$ cat config.mk
export PLATFORM = ihp-sg13g2
export DESIGN_NAME = daq_event_builder
export DESIGN_NICKNAME = d
export VERILOG_FILES = /design/src/rtl/daq_pkg.sv /design/src/rtl/daq_next_chan.sv /design/src/rtl/daq_event_builder.sv
export SDC_FILE = /design/constraint.sdc
export NUM_CORES = 1
export LEC_CHECK = 0
export ABC_CLOCK_PERIOD_IN_PS = 2500
export BUFFER_PORTS_ARGS = -buffer_cell sg13g2_buf_4
export CORE_MARGIN = 22
export CORE_UTILIZATION = 45
export DETAILED_ROUTE_END_ITERATION = 10
export GPL_ROUTABILITY_DRIVEN = 0
export PLACE_DENSITY = 0.84
export SLEW_MARGIN = 20
export SYNTH_ARGS = -nofsm -noshare
export SYNTH_HDL_FRONTEND = slang
export SYNTH_HIERARCHICAL = 1
export SYNTH_SLANG_ARGS = --single-unit
$ cat constraint.sdc
create_clock -name clk -period 2.5 [get_ports clk]
set_clock_uncertainty 0.05 [all_clocks]
set_input_delay 0 -clock clk [delete_from_list [all_inputs] [get_ports clk]]
set_output_delay 0 -clock clk [all_outputs]
set_load 0.03 [all_outputs]
$ cat src/rtl/daq_pkg.sv
// Shared types, word markers and event-word packing for the DAQ event builder.
package daq_pkg;

  typedef enum logic [2:0] {
    ST_IDLE      = 3'd0,
    ST_HEADER    = 3'd1,
    ST_CHAN_HDR  = 3'd2,
    ST_CHAN_DATA = 3'd3,
    ST_DRAIN     = 3'd4,
    ST_TRAILER   = 3'd5
  } daq_state_e;

  localparam logic [7:0] HDR_MARK  = 8'h50;
  localparam logic [7:0] CHDR_MARK = 8'hC0;
  localparam logic [7:0] TRL_MARK  = 8'hA0;

  // Event header: marker, event number, reserved, source ID, reserved.
  function automatic logic [63:0] pack_header(input logic [23:0] evn, input logic [11:0] src);
    return {HDR_MARK, evn, 12'h000, src, 8'h00};
  endfunction

  // Channel sub-header: marker, event number, reserved, channel index.
  function automatic logic [63:0] pack_chan_hdr(input logic [23:0] evn, input logic [2:0] ch);
    return {CHDR_MARK, evn, 24'h000000, 4'h0, 1'b0, ch};
  endfunction

  // Event trailer: marker, word count including the trailer, truncation mask.
  function automatic logic [63:0] pack_trailer(input logic [23:0] len, input logic [7:0] trunc);
    return {TRL_MARK, len, 16'h0000, trunc, 8'h00};
  endfunction

endpackage

$ cat src/rtl/daq_next_chan.sv
// Priority finder: lowest enabled channel, either from channel 0 (start of
// event) or strictly above the channel currently being read.
module daq_next_chan
  import daq_pkg::*;
#(
  parameter int NUM_CHAN = 5
) (
  input  logic [NUM_CHAN-1:0] en,
  input  logic [2:0]          cur,
  input  logic                from_start,
  output logic [2:0]          nxt,
  output logic                none
);

  logic [NUM_CHAN-1:0] cand_s;

  // Mark eligible channels, then keep the lowest one by scanning downwards.
  always_comb begin
    cand_s = '0;
    nxt    = 3'd0;
    for (int i = 0; i < NUM_CHAN; i++) begin
      cand_s[i] = en[i] & (from_start | (3'(i) > cur));
    end
    for (int i = NUM_CHAN - 1; i >= 0; i--) begin
      nxt = cand_s[i] ? 3'(i) : nxt;
    end
    none = ~|cand_s;
  end

endmodule

$ cat src/rtl/daq_event_builder.sv
// Builds AMC13 DAQ events from per-channel readout streams: header, one
// sub-header plus payload per enabled channel (ascending), then a trailer.
module daq_event_builder
  import daq_pkg::*;
#(
  parameter int          NUM_CHAN        = 5,
  parameter logic [11:0] SOURCE_ID       = 12'h000,
  parameter int          MAX_CHAN_WORDS  = 4096,
  parameter int          TRIG_FIFO_DEPTH = 15
) (
  input  logic                     clk,
  input  logic                     rst,
  input  logic                     trigger,
  input  logic [NUM_CHAN-1:0]      chan_enable,
  input  logic [64*NUM_CHAN-1:0]   chan_tdata,
  input  logic [NUM_CHAN-1:0]      chan_tvalid,
  input  logic [NUM_CHAN-1:0]      chan_tlast,
  output logic [NUM_CHAN-1:0]      chan_tready,
  output logic                     daq_valid,
  output logic                     daq_header,
  output logic                     daq_trailer,
  output logic [63:0]              daq_data,
  input  logic                     daq_ready,
  input  logic                     daq_almost_full,
  output logic [23:0]              event_num,
  output logic                     busy,
  output logic                     trig_overflow
);

  localparam int PEND_W = 4;
  localparam int WCNT_W = $clog2(MAX_CHAN_WORDS) + 1;
  localparam logic [PEND_W-1:0] PEND_FULL = PEND_W'(TRIG_FIFO_DEPTH);
  localparam logic [WCNT_W-1:0] WCNT_LAST = WCNT_W'(MAX_CHAN_WORDS - 1);

  daq_state_e state_r, state_s, adv_state_s;

  logic [NUM_CHAN-1:0] en_q_r;
  logic [2:0]          ch_r;
  logic [23:0]         len_r;
  logic [23:0]         evn_r;
  logic [23:0]         event_num_r;
  logic [WCNT_W-1:0]   wcnt_r;
  logic [7:0]          trunc_r;
  logic [PEND_W-1:0]   pending_r;
  logic                ovf_r;

  logic                stall_s;
  logic                chan_valid_s;
  logic                chan_last_s;
  logic [63:0]         chan_data_s;
  logic [2:0]          nc_ch_s;
  logic                nc_none_s;
  logic                trig_acc_s;
  logic                trig_drop_s;

  logic                daq_valid_s;
  logic                daq_header_s;
  logic                daq_trailer_s;
  logic [63:0]         daq_data_s;
  logic [NUM_CHAN-1:0] tready_s;
  logic                hdr_emit_s;
  logic                chdr_emit_s;
  logic                xfer_s;
  logic                trl_emit_s;
  logic                latch_en_s;
  logic                load_ch_s;
  logic                trunc_set_s;

  assign stall_s      = ~daq_ready | daq_almost_full;
  assign chan_valid_s = chan_tvalid[ch_r];
  assign chan_last_s  = chan_tlast[ch_r];
  assign chan_data_s  = chan_tdata[{ch_r, 6'b000000} +: 64];
  assign trig_acc_s   = trigger & (pending_r != PEND_FULL);
  assign trig_drop_s  = trigger & (pending_r == PEND_FULL);

  // In HEADER the search starts at channel 0; afterwards it looks above ch_r.
  daq_next_chan #(.NUM_CHAN(NUM_CHAN)) u_next_chan (
    .en         (en_q_r),
    .cur        (ch_r),
    .from_start (state_r == ST_HEADER),
    .nxt        (nc_ch_s),
    .none       (nc_none_s)
  );

  assign adv_state_s = nc_none_s ? ST_TRAILER : ST_CHAN_HDR;

  // State register.
  always_ff @(posedge clk) begin
    if (rst) begin
      state_r <= ST_IDLE;
    end else begin
      state_r <= state_s;
    end
  end

  // Next-state logic and link/channel handshake outputs.
  always_comb begin
    state_s       = state_r;
    daq_valid_s   = 1'b0;
    daq_header_s  = 1'b0;
    daq_trailer_s = 1'b0;
    daq_data_s    = 64'h0;
    tready_s      = '0;
    hdr_emit_s    = 1'b0;
    chdr_emit_s   = 1'b0;
    xfer_s        = 1'b0;
    trl_emit_s    = 1'b0;
    latch_en_s    = 1'b0;
    load_ch_s     = 1'b0;
    trunc_set_s   = 1'b0;
    case (state_r)
      ST_IDLE: begin
        if (pending_r != '0) begin
          latch_en_s = 1'b1;
          state_s    = ST_HEADER;
        end else begin
          state_s = ST_IDLE;
        end
      end
      ST_HEADER: begin
        if (!stall_s) begin
          daq_valid_s  = 1'b1;
          daq_header_s = 1'b1;
          daq_data_s   = pack_header(evn_r, SOURCE_ID);
          hdr_emit_s   = 1'b1;
          load_ch_s    = ~nc_none_s;
          state_s      = adv_state_s;
        end else begin
          state_s = ST_HEADER;
        end
      end
      ST_CHAN_HDR: begin
        if (!stall_s) begin
          daq_valid_s = 1'b1;
          daq_data_s  = pack_chan_hdr(evn_r, ch_r);
          chdr_emit_s = 1'b1;
          state_s     = ST_CHAN_DATA;
        end else begin
          state_s = ST_CHAN_HDR;
        end
      end
      ST_CHAN_DATA: begin
        // Zero-latency pass-through of the selected channel.
        tready_s[ch_r] = ~stall_s;
        daq_valid_s    = chan_valid_s & ~stall_s;
        daq_data_s     = chan_data_s;
        xfer_s         = chan_valid_s & ~stall_s;
        if (xfer_s && chan_last_s) begin
          load_ch_s = ~nc_none_s;
          state_s   = adv_state_s;
        end else if (xfer_s && (wcnt_r == WCNT_LAST)) begin
          trunc_set_s = 1'b1;
          state_s     = ST_DRAIN;
        end else begin
          state_s = ST_CHAN_DATA;
        end
      end
      ST_DRAIN: begin
        // Discard the rest of an over-long channel; the link is not involved.
        tready_s[ch_r] = 1'b1;
        if (chan_valid_s && chan_last_s) begin
          load_ch_s = ~nc_none_s;
          state_s   = adv_state_s;
        end else begin
          state_s = ST_DRAIN;
        end
      end
      ST_TRAILER: begin
        if (!stall_s) begin
          daq_valid_s   = 1'b1;
          daq_trailer_s = 1'b1;
          daq_data_s    = pack_trailer(len_r + 24'd1, trunc_r);
          trl_emit_s    = 1'b1;
          state_s       = ST_IDLE;
        end else begin
          state_s = ST_TRAILER;
        end
      end
      default: begin
        state_s = ST_IDLE;
      end
    endcase
  end

  // Per-event context: enable snapshot, current channel, word counters.
  always_ff @(posedge clk) begin
    if (rst) begin
      en_q_r  <= '0;
      ch_r    <= 3'd0;
      len_r   <= 24'd0;
      wcnt_r  <= '0;
      trunc_r <= 8'h00;
    end else begin
      if (latch_en_s) en_q_r <= chan_enable;
      if (load_ch_s) ch_r <= nc_ch_s;
      if (hdr_emit_s) begin
        len_r <= 24'd1;
      end else if (chdr_emit_s || xfer_s) begin
        len_r <= len_r + 24'd1;
      end
      if (chdr_emit_s) begin
        wcnt_r <= '0;
      end else if (xfer_s) begin
        wcnt_r <= wcnt_r + WCNT_W'(1);
      end
      if (trl_emit_s) begin
        trunc_r <= 8'h00;
      end else if (trunc_set_s) begin
        trunc_r <= trunc_r | (8'h01 << ch_r);
      end
    end
  end

  // Event numbering: evn_r is the number the next event will carry.
  always_ff @(posedge clk) begin
    if (rst) begin
      evn_r       <= 24'd1;
      event_num_r <= 24'd0;
    end else if (trl_emit_s) begin
      evn_r       <= evn_r + 24'd1;
      event_num_r <= evn_r;
    end else begin
      evn_r       <= evn_r;
      event_num_r <= event_num_r;
    end
  end

  // Pending-trigger counter and sticky drop flag.
  always_ff @(posedge clk) begin
    if (rst) begin
      pending_r <= '0;
      ovf_r     <= 1'b0;
    end else begin
      case ({trig_acc_s, hdr_emit_s})
        2'b10:   pending_r <= pending_r + PEND_W'(1);
        2'b01:   pending_r <= pending_r - PEND_W'(1);
        default: pending_r <= pending_r;
      endcase
      if (trig_drop_s) ovf_r <= 1'b1;
    end
  end

  assign daq_valid     = daq_valid_s;
  assign daq_header    = daq_header_s;
  assign daq_trailer   = daq_trailer_s;
  assign daq_data      = daq_data_s;
  assign chan_tready   = tready_s;
  assign event_num     = event_num_r;
  assign trig_overflow = ovf_r;
  assign busy          = (state_r != ST_IDLE) | (pending_r != '0);

endmodule
==> impl_metrics.prom, run 1 <==
# TYPE chip_impl_metric gauge
chip_impl_metric{name="pwr-share-seq",unit="%"} 51.6
chip_impl_metric{name="cts_htree_levels",unit=""} 4
chip_impl_info{name="path_cells",value="buf_4 -> buf_2 -> buf_1 -> buf_1 -> mux4_1 -> a22oi_1 -> o21ai_1 -> buf_4"} 1
chip_impl_info{name="worst-setup-path-type",value="reg -> out"} 1
chip_impl_metric{name="grt_pass1_wl",unit="mm"} 77.8
chip_impl_metric{name="number_of_rows_in_the_core_area",unit=""} 49
chip_impl_metric{name="die_area",unit="mm²"} 0.0531
chip_impl_metric{name="synth_area_per_cell",unit="µm²"} 16.0
chip_impl_info{name="postSynth.topFlopCell",value="dfrbpq_1"} 1
chip_impl_metric{name="grt_pass1_vias",unit=""} 9838
chip_impl_info{name="path_delay_family",value="buffers and inverters"} 1
chip_impl_metric{name="final_util",unit="%"} 68.0
chip_impl_metric{name="pre_cts_slack",unit="ps"} 632
chip_impl_info{name="r2r-end",value="state_r[2]"} 1
chip_impl_metric{name="insertion_delay",unit="ps"} 300
chip_impl_metric{name="period_share",unit="%"} 85.8
chip_impl_info{name="grt_setup_unrepaired",value="false"} 1
chip_impl_metric{name="finalSetupViolations",unit=""} 0
chip_impl_metric{name="clock_path_buffers",unit=""} 2
chip_impl_metric{name="synth_xor_xnor_area_share",unit="%"} 7.89
chip_impl_metric{name="globalRouteTotalUtil",unit="%"} 13.5
chip_impl_metric{name="power.share.combinational",unit="%"} 17.6
chip_impl_metric{name="yosysSeqAreaShare",unit="%"} 34.2
chip_impl_metric{name="power.share.switching",unit="%"} 18.4
chip_impl_metric{name="synth-compound-area-share",unit="%"} 12.5
chip_impl_metric{name="cap_violations",unit=""} 0
chip_impl_metric{name="drv_slew",unit=""} 0
chip_impl_metric{name="hold_violations",unit=""} 0
chip_impl_metric{name="final.setup.worst_slack",unit="ps"} 355
chip_impl_metric{name="crit_arrival",unit="ps"} 2100
chip_impl_info{name="largest_family_of_logic_cells_by_synthesized_area",value="simple AND/OR/NAND/NOR gates"} 1
chip_impl_metric{name="firstDrtPassIters",unit=""} 5
chip_impl_metric{name="drc_errors",unit=""} 0
chip_impl_metric{name="grt-ovfl-total",unit=""} 0
chip_impl_metric{name="worst_reg2reg_path_length_in_cells",unit=""} 11
chip_impl_info{name="r2r_start",value="state_r[1]"} 1
chip_impl_info{name="most-common-layout-cells",value="439 x buf_4, 135 x nor2_1, 109 x dfrbpq_1, 109 x tiehi, 106 x buf_1"} 1
chip_impl_metric{name="start_util",unit="%"} 45.3
chip_impl_info{name="timing.critical_path.from_type",value="flop"} 1
chip_impl_metric{name="postCtsResizedCells",unit=""} 0
chip_impl_metric{name="drt-vias-per-instance",unit=""} 6.21
chip_impl_metric{name="routed-via-count",unit=""} 9667
chip_impl_metric{name="p_int",unit="mW"} 3.85
chip_impl_metric{name="final_non_filler_cells",unit=""} 1556
chip_impl_metric{name="crit_path_max_incr_delay",unit="ps"} 370
chip_impl_metric{name="cell_area_after_synthesis",unit="mm²"} 0.0156
chip_impl_metric{name="yosys_warnings",unit=""} 4
chip_impl_metric{name="maximum_number_of_pins_on_one_net_before_global_route_repair",unit=""} 17
chip_impl_metric{name="tap-cell-count",unit=""} 0
chip_impl_metric{name="layout-drive-gt1-share",unit="%"} 30.5
chip_impl_info{name="critical_path.endpoint_type",value="output pin"} 1
chip_impl_metric{name="synthesized_area_fraction_occupied_by_and_or_nand_nor_cells",unit="%"} 21.1
chip_impl_metric{name="cts_buffers",unit=""} 17
chip_impl_metric{name="leakagePower",unit="nW"} 894
chip_impl_metric{name="placed_cells_incl_taps",unit=""} 1529
chip_impl_metric{name="path_buf_inv",unit=""} 5
chip_impl_metric{name="irDropWorstVdd",unit="mV"} 10.5
chip_impl_metric{name="timing.reg2reg.setup_slack",unit="ps"} 580
chip_impl_info{name="status",value="complete, but fails checks"} 1
chip_impl_info{name="cts_tree",value="done"} 1
chip_impl_metric{name="die_width",unit="µm"} 230
chip_impl_info{name="cpMaxStageDelayCell",value="buf_1"} 1
chip_impl_metric{name="routedLengthmetal2",unit="mm"} 27.1
chip_impl_metric{name="postRouteWirelength",unit="mm"} 54.2
chip_impl_info{name="crit_start",value="ch_r[0]"} 1
chip_impl_metric{name="core",unit="mm²"} 0.0345
chip_impl_metric{name="fanout_violations",unit=""} 1
chip_impl_metric{name="maxSlewHeadroom",unit="%"} 83.1
chip_impl_metric{name="shortest_clock_period_the_worst_path_allows_after_layout",unit="ps"} 2150
chip_impl_metric{name="nFillCells",unit=""} 1616
chip_impl_metric{name="number_of_nets_still_failing_antenna_checks_after_routing",unit=""} 0
chip_impl_metric{name="post_synth_num_cell_types",unit=""} 38
chip_impl_metric{name="power.net_switching",unit="mW"} 0.869
chip_impl_metric{name="antenna_found_initial",unit=""} 0
chip_impl_metric{name="die_y",unit="µm"} 230
chip_impl_info{name="cts_root_buf",value="buf_8"} 1
chip_impl_metric{name="areaGrowthSynthToFinish",unit="%"} 50.0
chip_impl_metric{name="share_clk_of_total_power",unit="%"} 30.8
chip_impl_metric{name="finalSetupTns",unit="ps"} 0
chip_impl_metric{name="drc_marker_count_from_the_first_detailed_route_iteration",unit=""} 613
chip_impl_metric{name="critical_path_required",unit="ps"} 2450
chip_impl_metric{name="worst-path-stages",unit=""} 8
chip_impl_info{name="failed_checks",value="fanout limit"} 1
chip_impl_metric{name="cts.sinks",unit=""} 109
chip_impl_metric{name="tightest_slew",unit="ps"} 425
chip_impl_metric{name="routed_wire_length_per_instance",unit="µm"} 34.8
chip_impl_metric{name="routed-wl-metal3",unit="mm"} 23.2
chip_impl_metric{name="power_density",unit="mW/mm²"} 201
chip_impl_metric{name="clkTransAtPathRegs",unit="ps"} 30
chip_impl_metric{name="achievable-frequency",unit="MHz"} 466
chip_impl_info{name="final_common_cell",value="buf_4"} 1
chip_impl_metric{name="timing.critical_path.fanout_max",unit=""} 7
chip_impl_metric{name="layout.nets",unit=""} 1895
chip_impl_metric{name="synthCells",unit=""} 979
chip_impl_info{name="min-delay-path-class",value="in -> reg"} 1
chip_impl_metric{name="postSynthRegisterBits",unit=""} 109
chip_impl_metric{name="wl_metal4",unit="mm"} 3.32
chip_impl_metric{name="placement.io_buffers",unit=""} 437
chip_impl_metric{name="detailed_place_hpwl",unit="mm"} 47.4
chip_impl_metric{name="synthMuxAreaShare",unit="%"} 17.1
chip_impl_metric{name="io-pin-count",unit=""} 438
chip_impl_info{name="critPathCapture",value="daq_data[12]"} 1
chip_impl_metric{name="antenna_cells_inserted",unit=""} 0
[cell usage after synthesis, drive strengths merged (3+ instances only)]
library cell    n  share of area (%)
a21oi          54                3.2
nand4          29                2.0
nor2          139                6.5
xor2           54                5.0
dfrbpq        109                 34
nor2b          17               0.99
nand2b         11               0.67
and4            4               0.38
buf           106                6.5
a221oi          5               0.46
nand2          94                4.4
inv            21               0.75
or2             3               0.17
nand3          32                1.9
mux4           64                 16
a21o            4               0.33
a22oi          78                5.4
mux2           13                1.5
and3            9               0.73
and2           18                1.0
o21ai          53                3.1
nor3           16                1.1
xnor2          31                2.9
nor4           12                1.0
[worst min path at each step]
| stage | to | cells after the start | slack, ps | from |
|---|---|---|---|---|
| floorplan | daq_data[16] | 2 | 120 | chan_tdata[272] |
| global placement | event_num[0] | 2 | 110 | rst |
| detailed placement | event_num[0] | 2 | 110 | rst |
| CTS | state_r[0] | 6 | 120 | chan_tlast[4] |
| global route | state_r[2] | 6 | 160 | daq_almost_full |
| finish | trunc_r[2] | 6 | 140 | chan_tlast[4] |
[metal layers]
metal / vias to the layer above / track usage (%) / part of all wire, %
Metal1: 4697 / - / -
Metal2: 4509 / 33.1 / 50
Metal3: 433 / 20.6 / 43
Metal4: 28 / 1.25 / 6.1
Metal5: - / 0.471 / 0.95
[power by group through the flow]
stage	Sequential (mW)	Combinational [mW]	Clock, mW
global placement	2.46	0.787	0
global route	2.44	0.884	1.54
CTS	2.43	0.820	1.47
floorplan	2.44	0.419	0
detailed placement	2.46	0.809	0
finish	2.44	0.828	1.45
[kinds of logic after synthesis]
| group | count (synthesis) |
|---|---|
| AO/OA/AOI/OAI | 194 |
| XOR/XNOR | 85 |
| buffers and inverters | 127 |
| flip-flops | 109 |
| multiplexers | 77 |
| other | 1 |
| AND/OR/NAND/NOR | 386 |
[stage by stage]
step / instance area [µm²] / hold slack, ps / power, mW
final: 23400 / 142 / 4.72
after detailed placement: 22600 / 110 / 3.27
after CTS: 23400 / 121 / 4.73
after global routing: 23400 / 157 / 4.86
after floorplan: 16400 / 116 / 2.86
after global placement: 22600 / 107 / 3.24
[what timing repair did]
action                                 in CTS  in global routing
endpoints found under the hold margin      32                  0
hold buffers                                7                  0
setup buffers                               0                  0
[tightest hold or removal path, delay by kind of cell]
family | cells | cell delay, ps
and+or+nand+nor | 4 | 320
AOI/OAI and AO/OA | 1 | 80
buffers and inverters | 1 | 60
[layout make-up]
| class | count | area (µm²) | area share [%] |
|---|---|---|---|
| Multi-Input combinational cell | 742 | 9150 | 39.0 |
| Inverter | 21 | 118 | 0.503 |
| Clock buffer | 17 | 749 | 3.20 |
| Tie cell | 109 | 791 | 3.37 |
| Timing Repair Buffer | 555 | 7280 | 31.1 |
| Sequential cell | 109 | 5340 | 22.8 |
| Clock inverter | 3 | 16.3 | 0.0696 |
[sequential cells by signal, indices dropped and copies added, names as in the netlist]
register,cells
state_r,3
ch_r,3
evn_r,24
wcnt_r,13
len_r,24
trunc_r,8
pending_r,4
trig_overflow,1
event_num,24
en_q_r,5
No activity file was read; power rests on OpenSTA's default activity.
==> run 2, diff against run 1 <==
Settings changed: ABC_CLOCK_PERIOD_IN_PS 2500 to 2700, CORE_MARGIN 22 to 18.
Clock period 2.5 ns to 2.7 ns, I/O delays scaled along.
==> impl_metrics.prom, run 2 (same netlist as run 1, synthesis figures left out) <==
# TYPE chip_impl_metric gauge
chip_impl_metric{name="drc_marker_count_from_the_first_detailed_route_iteration",unit=""} 590
chip_impl_metric{name="final_area",unit="mm²"} 0.0234
chip_impl_info{name="failed_checks",value="fanout limit"} 1
chip_impl_info{name="final_common_cell",value="buf_4"} 1
chip_impl_metric{name="critical_path_required",unit="ps"} 2650
chip_impl_metric{name="finalSetupViolations",unit=""} 0
chip_impl_metric{name="shortest_clock_period_the_worst_path_allows_after_layout",unit="ps"} 2300
chip_impl_info{name="path_cells",value="buf_1 -> buf_1 -> buf_1 -> buf_1 -> mux4_1 -> a22oi_1 -> o21ai_1 -> buf_4"} 1
chip_impl_metric{name="postPlaceCellArea",unit="mm²"} 0.0225
chip_impl_metric{name="clkTransAtPathRegs",unit="ps"} 30
chip_impl_metric{name="layout.nets",unit=""} 1891
chip_impl_metric{name="layout-drive-gt1-share",unit="%"} 30.5
chip_impl_info{name="critical_path.endpoint_type",value="output pin"} 1
chip_impl_metric{name="die_y",unit="µm"} 222
chip_impl_metric{name="power.total",unit="mW"} 4.36
chip_impl_metric{name="post-cts-setup-buffer-count",unit=""} 0
chip_impl_info{name="most-common-layout-cells",value="437 x buf_4, 135 x nor2_1, 109 x dfrbpq_1, 109 x tiehi, 103 x buf_1"} 1
chip_impl_info{name="grt_setup_unrepaired",value="false"} 1
chip_impl_metric{name="core",unit="mm²"} 0.0344
chip_impl_metric{name="routed_wire_length_per_instance",unit="µm"} 32.5
chip_impl_metric{name="period_share",unit="%"} 85.3
chip_impl_metric{name="grt_pass1_vias",unit=""} 9546
chip_impl_metric{name="achievable-frequency",unit="MHz"} 434
chip_impl_metric{name="wl_metal4",unit="mm"} 2.66
chip_impl_metric{name="cts_buffers",unit=""} 17
chip_impl_metric{name="drc_errors",unit=""} 0
chip_impl_metric{name="maxSlewHeadroom",unit="%"} 83.4
chip_impl_metric{name="timing.critical_path.fanout_max",unit=""} 8
chip_impl_info{name="path_delay_family",value="buffers and inverters"} 1
chip_impl_info{name="worst-setup-path-type",value="reg -> out"} 1
chip_impl_metric{name="detailed_place_hpwl",unit="mm"} 43.8
chip_impl_metric{name="grt_pass1_wl",unit="mm"} 73.6
chip_impl_metric{name="cts.sinks",unit=""} 109
chip_impl_metric{name="die_area",unit="mm²"} 0.0495
chip_impl_metric{name="routed-wl-metal3",unit="mm"} 21.4
chip_impl_metric{name="drt-vias-per-instance",unit=""} 6.02
chip_impl_metric{name="firstDrtPassIters",unit=""} 5
chip_impl_metric{name="insertion_delay",unit="ps"} 300
chip_impl_metric{name="placement.io_buffers",unit=""} 437
chip_impl_metric{name="tightest_slew",unit="ps"} 415
chip_impl_metric{name="timing.reg2reg.setup_slack",unit="ps"} 740
chip_impl_metric{name="die_width",unit="µm"} 222
chip_impl_metric{name="clock_path_buffers",unit=""} 2
chip_impl_metric{name="cap_violations",unit=""} 0
chip_impl_metric{name="io-pin-count",unit=""} 438
chip_impl_metric{name="final_util",unit="%"} 68.0
chip_impl_metric{name="maximum_number_of_pins_on_one_net_before_global_route_repair",unit=""} 17
chip_impl_metric{name="drv_slew",unit=""} 0
chip_impl_info{name="min-delay-path-class",value="in -> reg"} 1
chip_impl_info{name="crit_path_frequent_cell",value="buf_1"} 1
chip_impl_info{name="timing.critical_path.from_type",value="flop"} 1
chip_impl_metric{name="postRouteWirelength",unit="mm"} 50.4
chip_impl_metric{name="postCtsResizedCells",unit=""} 0
chip_impl_metric{name="leakagePower",unit="nW"} 889
chip_impl_metric{name="crit_path_max_incr_delay",unit="ps"} 320
chip_impl_info{name="cts_root_buf",value="buf_8"} 1
chip_impl_metric{name="start_util",unit="%"} 45.4
chip_impl_info{name="cts_tree",value="done"} 1
chip_impl_metric{name="whs",unit="ps"} 142
chip_impl_metric{name="power_density",unit="mW/mm²"} 186
chip_impl_metric{name="hold_violations",unit=""} 0
chip_impl_info{name="status",value="complete, but fails checks"} 1
chip_impl_metric{name="grt-ovfl-total",unit=""} 0
chip_impl_metric{name="number_of_nets_still_failing_antenna_checks_after_routing",unit=""} 0
chip_impl_metric{name="areaGrowthSynthToFinish",unit="%"} 49.7
chip_impl_metric{name="cts_htree_levels",unit=""} 4
chip_impl_metric{name="finalSetupTns",unit="ps"} 0
chip_impl_metric{name="routed-via-count",unit=""} 9349
chip_impl_metric{name="crit_arrival",unit="ps"} 2250
chip_impl_metric{name="irDropWorstVdd",unit="mV"} 13.0
chip_impl_info{name="cpMaxStageDelayCell",value="buf_1"} 1
chip_impl_metric{name="antenna_cells_inserted",unit=""} 0
chip_impl_metric{name="globalRouteTotalUtil",unit="%"} 13.4
chip_impl_metric{name="path_buf_inv",unit=""} 5
chip_impl_metric{name="routedLengthmetal2",unit="mm"} 26.1
chip_impl_metric{name="fanout_violations",unit=""} 1
chip_impl_metric{name="tap-cell-count",unit=""} 0
chip_impl_metric{name="antenna_found_initial",unit=""} 0
chip_impl_metric{name="number_of_rows_in_the_core_area",unit=""} 49
[run 2: changes by cell type in the layout (fill, tap and decap cells not counted)]
cell	change
buf_4	-2
buf_2	+1
buf_1	-3
[run 2: power by group]
group          switching [mW]  internal (mW)
Combinational           0.325          0.440
Clock                   0.456          0.890
Sequential             0.0236           2.23
[run 2: path summary, 6_finish.rpt]
kind,to,start,depth (start not counted)
setup / recovery,daq_data[61],ch_r[0],8
hold / removal,trunc_r[2],chan_tlast[4],6
setup reg to reg,len_r[20],ch_r[2],10
hold reg to reg,trunc_r[7],trunc_r[7],1
[run 2: repair_timing]
action                     4_1_cts  5_1_grt
setup endpoints to repair        0        0
hold buffers                     7        0
hold endpoints to repair        22        0
[run 2: final cells by class]
type	instances	area, µm²
clock buffer	17	749
clock inverter	3	16.3
fill	1610	11000
inverter	21	118
multi-input combinational	742	9150
sequential	109	5340
tie	109	791
timing repair buffer	551	7240
[run 2: through the flow]
step           std cells  setup WS [ps]
5_1_grt             1552            230
6_report            1552            396
2_1_floorplan       1087           1090
3_3_place_gp        1525            776
4_1_cts             1552            366
3_5_place_dp        1525            714
[run 2: tightest hold or removal path, stage by stage]
cell,delay [ps]
buf_4,70
nand3_1,130
nand3_1,80
nor3_2,70
a21oi_1,80
nor2_1,30
[run 2: per-layer routing]
metal	global-route usage (%)	vias up	share of wire [%]
Metal1	-	4680	-
Metal5	0.185	-	0.42
Metal3	20.6	348	43
Metal2	33.4	4313	52
Metal4	0.534	8	5.3
==> run 3, diff against run 2 <==
Settings changed: GPL_TIMING_DRIVEN set to 0.
==> impl_metrics.prom, run 3 (same netlist as run 1, synthesis figures left out) <==
# TYPE chip_impl_metric gauge
chip_impl_metric{name="drc_errors",unit=""} 0
chip_impl_info{name="crit_path_frequent_cell",value="buf_1"} 1
chip_impl_metric{name="postPlaceCellArea",unit="mm²"} 0.0232
chip_impl_info{name="min_from",value="daq_almost_full"} 1
chip_impl_info{name="status",value="complete, but fails checks"} 1
chip_impl_metric{name="antenna_found_initial",unit=""} 0
chip_impl_metric{name="grt_pass1_wl",unit="mm"} 78.8
chip_impl_metric{name="crit_arrival",unit="ps"} 2480
chip_impl_metric{name="areaGrowthSynthToFinish",unit="%"} 54.3
chip_impl_info{name="cts_root_buf",value="buf_8"} 1
chip_impl_metric{name="cts_buffers",unit=""} 17
chip_impl_metric{name="insertion_delay",unit="ps"} 300
chip_impl_metric{name="clkTransAtPathRegs",unit="ps"} 30
chip_impl_metric{name="core",unit="mm²"} 0.0344
chip_impl_metric{name="detailed_place_hpwl",unit="mm"} 48.1
chip_impl_info{name="path_delay_family",value="buffers and inverters"} 1
chip_impl_metric{name="finalSetupTns",unit="ps"} 0
chip_impl_metric{name="io-pin-count",unit=""} 438
chip_impl_metric{name="path_buf_inv",unit=""} 7
chip_impl_metric{name="routed-via-count",unit=""} 9865
chip_impl_info{name="cts_tree",value="done"} 1
chip_impl_info{name="grt_setup_unrepaired",value="false"} 1
chip_impl_metric{name="wl_metal4",unit="mm"} 3.07
chip_impl_info{name="most-common-layout-cells",value="442 x buf_4, 135 x nor2_1, 134 x buf_1"} 1
chip_impl_metric{name="final.setup.worst_slack",unit="ps"} 173
chip_impl_metric{name="leakagePower",unit="nW"} 853
chip_impl_metric{name="start_util",unit="%"} 45.4
chip_impl_info{name="crit_start",value="ch_r[0]"} 1
chip_impl_metric{name="die_area",unit="mm²"} 0.0495
chip_impl_metric{name="postRouteWirelength",unit="mm"} 55.2
chip_impl_metric{name="tightest_slew",unit="ps"} 437
chip_impl_metric{name="fanout_violations",unit=""} 1
chip_impl_metric{name="pre_cts_slack",unit="ps"} 182
chip_impl_metric{name="cts_htree_levels",unit=""} 4
chip_impl_info{name="critical_path.endpoint_type",value="output pin"} 1
chip_impl_info{name="cpMaxStageDelayCell",value="buf_1"} 1
chip_impl_metric{name="grt_pass1_vias",unit=""} 9855
chip_impl_metric{name="die_y",unit="µm"} 222
chip_impl_metric{name="maxSlewHeadroom",unit="%"} 82.6
chip_impl_metric{name="cap_violations",unit=""} 0
chip_impl_info{name="top_signal_layer_used",value="Metal5"} 1
chip_impl_metric{name="final_area",unit="mm²"} 0.0241
chip_impl_metric{name="timing.critical_path.fanout_max",unit=""} 8
chip_impl_metric{name="placement.io_buffers",unit=""} 435
chip_impl_metric{name="maximum_number_of_pins_on_one_net_before_global_route_repair",unit=""} 17
chip_impl_metric{name="die_width",unit="µm"} 222
chip_impl_metric{name="shortest_clock_period_the_worst_path_allows_after_layout",unit="ps"} 2530
chip_impl_info{name="path_cells",value="buf_8 -> buf_1 -> buf_4 -> buf_2 -> buf_1 -> buf_1 -> mux4_1 -> a22oi_1 -> nor2_1 -> buf_4"} 1
chip_impl_metric{name="globalRouteTotalUtil",unit="%"} 14.5
chip_impl_metric{name="achievable-frequency",unit="MHz"} 396
chip_impl_info{name="r2r_start",value="ch_r[0]"} 1
chip_impl_metric{name="grt-ovfl-total",unit=""} 0
chip_impl_metric{name="routed_wire_length_per_instance",unit="µm"} 34.1
chip_impl_metric{name="cts.sinks",unit=""} 109
chip_impl_metric{name="nFillCells",unit=""} 1594
chip_impl_metric{name="finalSetupViolations",unit=""} 0
chip_impl_metric{name="critical_path_required",unit="ps"} 2650
chip_impl_metric{name="crit_path_max_incr_delay",unit="ps"} 350
chip_impl_metric{name="power_density",unit="mW/mm²"} 183
chip_impl_metric{name="whs",unit="ps"} 62.1
chip_impl_info{name="timing.critical_path.from_type",value="flop"} 1
chip_impl_metric{name="clock_path_buffers",unit=""} 2
chip_impl_metric{name="layout-drive-gt1-share",unit="%"} 31.5
chip_impl_info{name="failed_checks",value="fanout limit"} 1
chip_impl_metric{name="hold_violations",unit=""} 0
chip_impl_info{name="final_common_cell",value="buf_4"} 1
chip_impl_metric{name="drc_marker_count_from_the_first_detailed_route_iteration",unit=""} 776
chip_impl_metric{name="drv_slew",unit=""} 0
chip_impl_info{name="min-delay-path-class",value="in -> reg"} 1
chip_impl_metric{name="period_share",unit="%"} 93.6
chip_impl_metric{name="tap-cell-count",unit=""} 0
chip_impl_metric{name="layout.nets",unit=""} 1958
chip_impl_metric{name="routed-wl-metal3",unit="mm"} 23.4
chip_impl_metric{name="irDropWorstVdd",unit="mV"} 5.68
chip_impl_metric{name="routedLengthmetal2",unit="mm"} 28.5
chip_impl_metric{name="number_of_nets_still_failing_antenna_checks_after_routing",unit=""} 0
chip_impl_metric{name="firstDrtPassIters",unit=""} 5
chip_impl_metric{name="drt-vias-per-instance",unit=""} 6.09
chip_impl_metric{name="number_of_rows_in_the_core_area",unit=""} 49
chip_impl_info{name="worst-setup-path-type",value="reg -> out"} 1
chip_impl_metric{name="antenna_cells_inserted",unit=""} 0
chip_impl_metric{name="power.total",unit="mW"} 4.42
## run 3: area by class of cell
cell class	count	area, µm²	area share, %
repair buffers	512	6930	28.8
plain buffers	106	1020	4.21
inverters	21	118	0.489
multi-input cells	742	9150	37.9
tie cells	109	791	3.28
flip-flops and latches	109	5340	22.1
clock buffers	17	749	3.11
clock inverters	3	16.3	0.0677
## run 3: path summary, 6_finish.rpt
| check | to | slack (ps) | cells after the start |
|---|---|---|---|
| min | len_r[0] | 60 | 5 |
| max reg2reg | len_r[22] | 550 | 11 |
| min reg2reg | trunc_r[5] | 230 | 1 |
| max | daq_data[23] | 170 | 10 |
## run 3: timing repair
item | CTS | global route
setup buffers | 0 | 1
setup endpoints to repair | 9 | 32
hold buffers | 6 | 0
pin swaps | 0 | 1
resized for setup | 2 | 2
hold endpoints to repair | 6 | 0
## run 3: report_power, final
group	internal, mW	switching, mW
combinational	0.468	0.358
sequential	2.23	0.0134
clock	0.890	0.458
total	3.59	0.830
## run 3: per-stage QoR
stage / cells / utilization [%]
after floorplan: 1087 / -
after global routing: 1619 / 70.1
after detailed placement: 1592 / 67.5
after CTS: 1618 / 70.1
final: 1619 / 70.1
after global placement: 1522 / 66.1
## run 3: worst reg2reg max path: stages (launching register included)
cell and delay, ps:
dfrbpq_1 230, buf_8 110, buf_1 230, nor2b_1 250, a22oi_1 230, nand3_1 110, buf_2 150, buf_4 120
buf_1 170, nand3_1 140, xor2_1 130, nor2_1 80
## run 3: layer usage
metal   GRT usage (%)  vias to the layer above
Metal5          0.171                        -
Metal4          0.677                        8
Metal3           22.2                      429
Metal2           36.3                     4616
Metal1              -                     4812
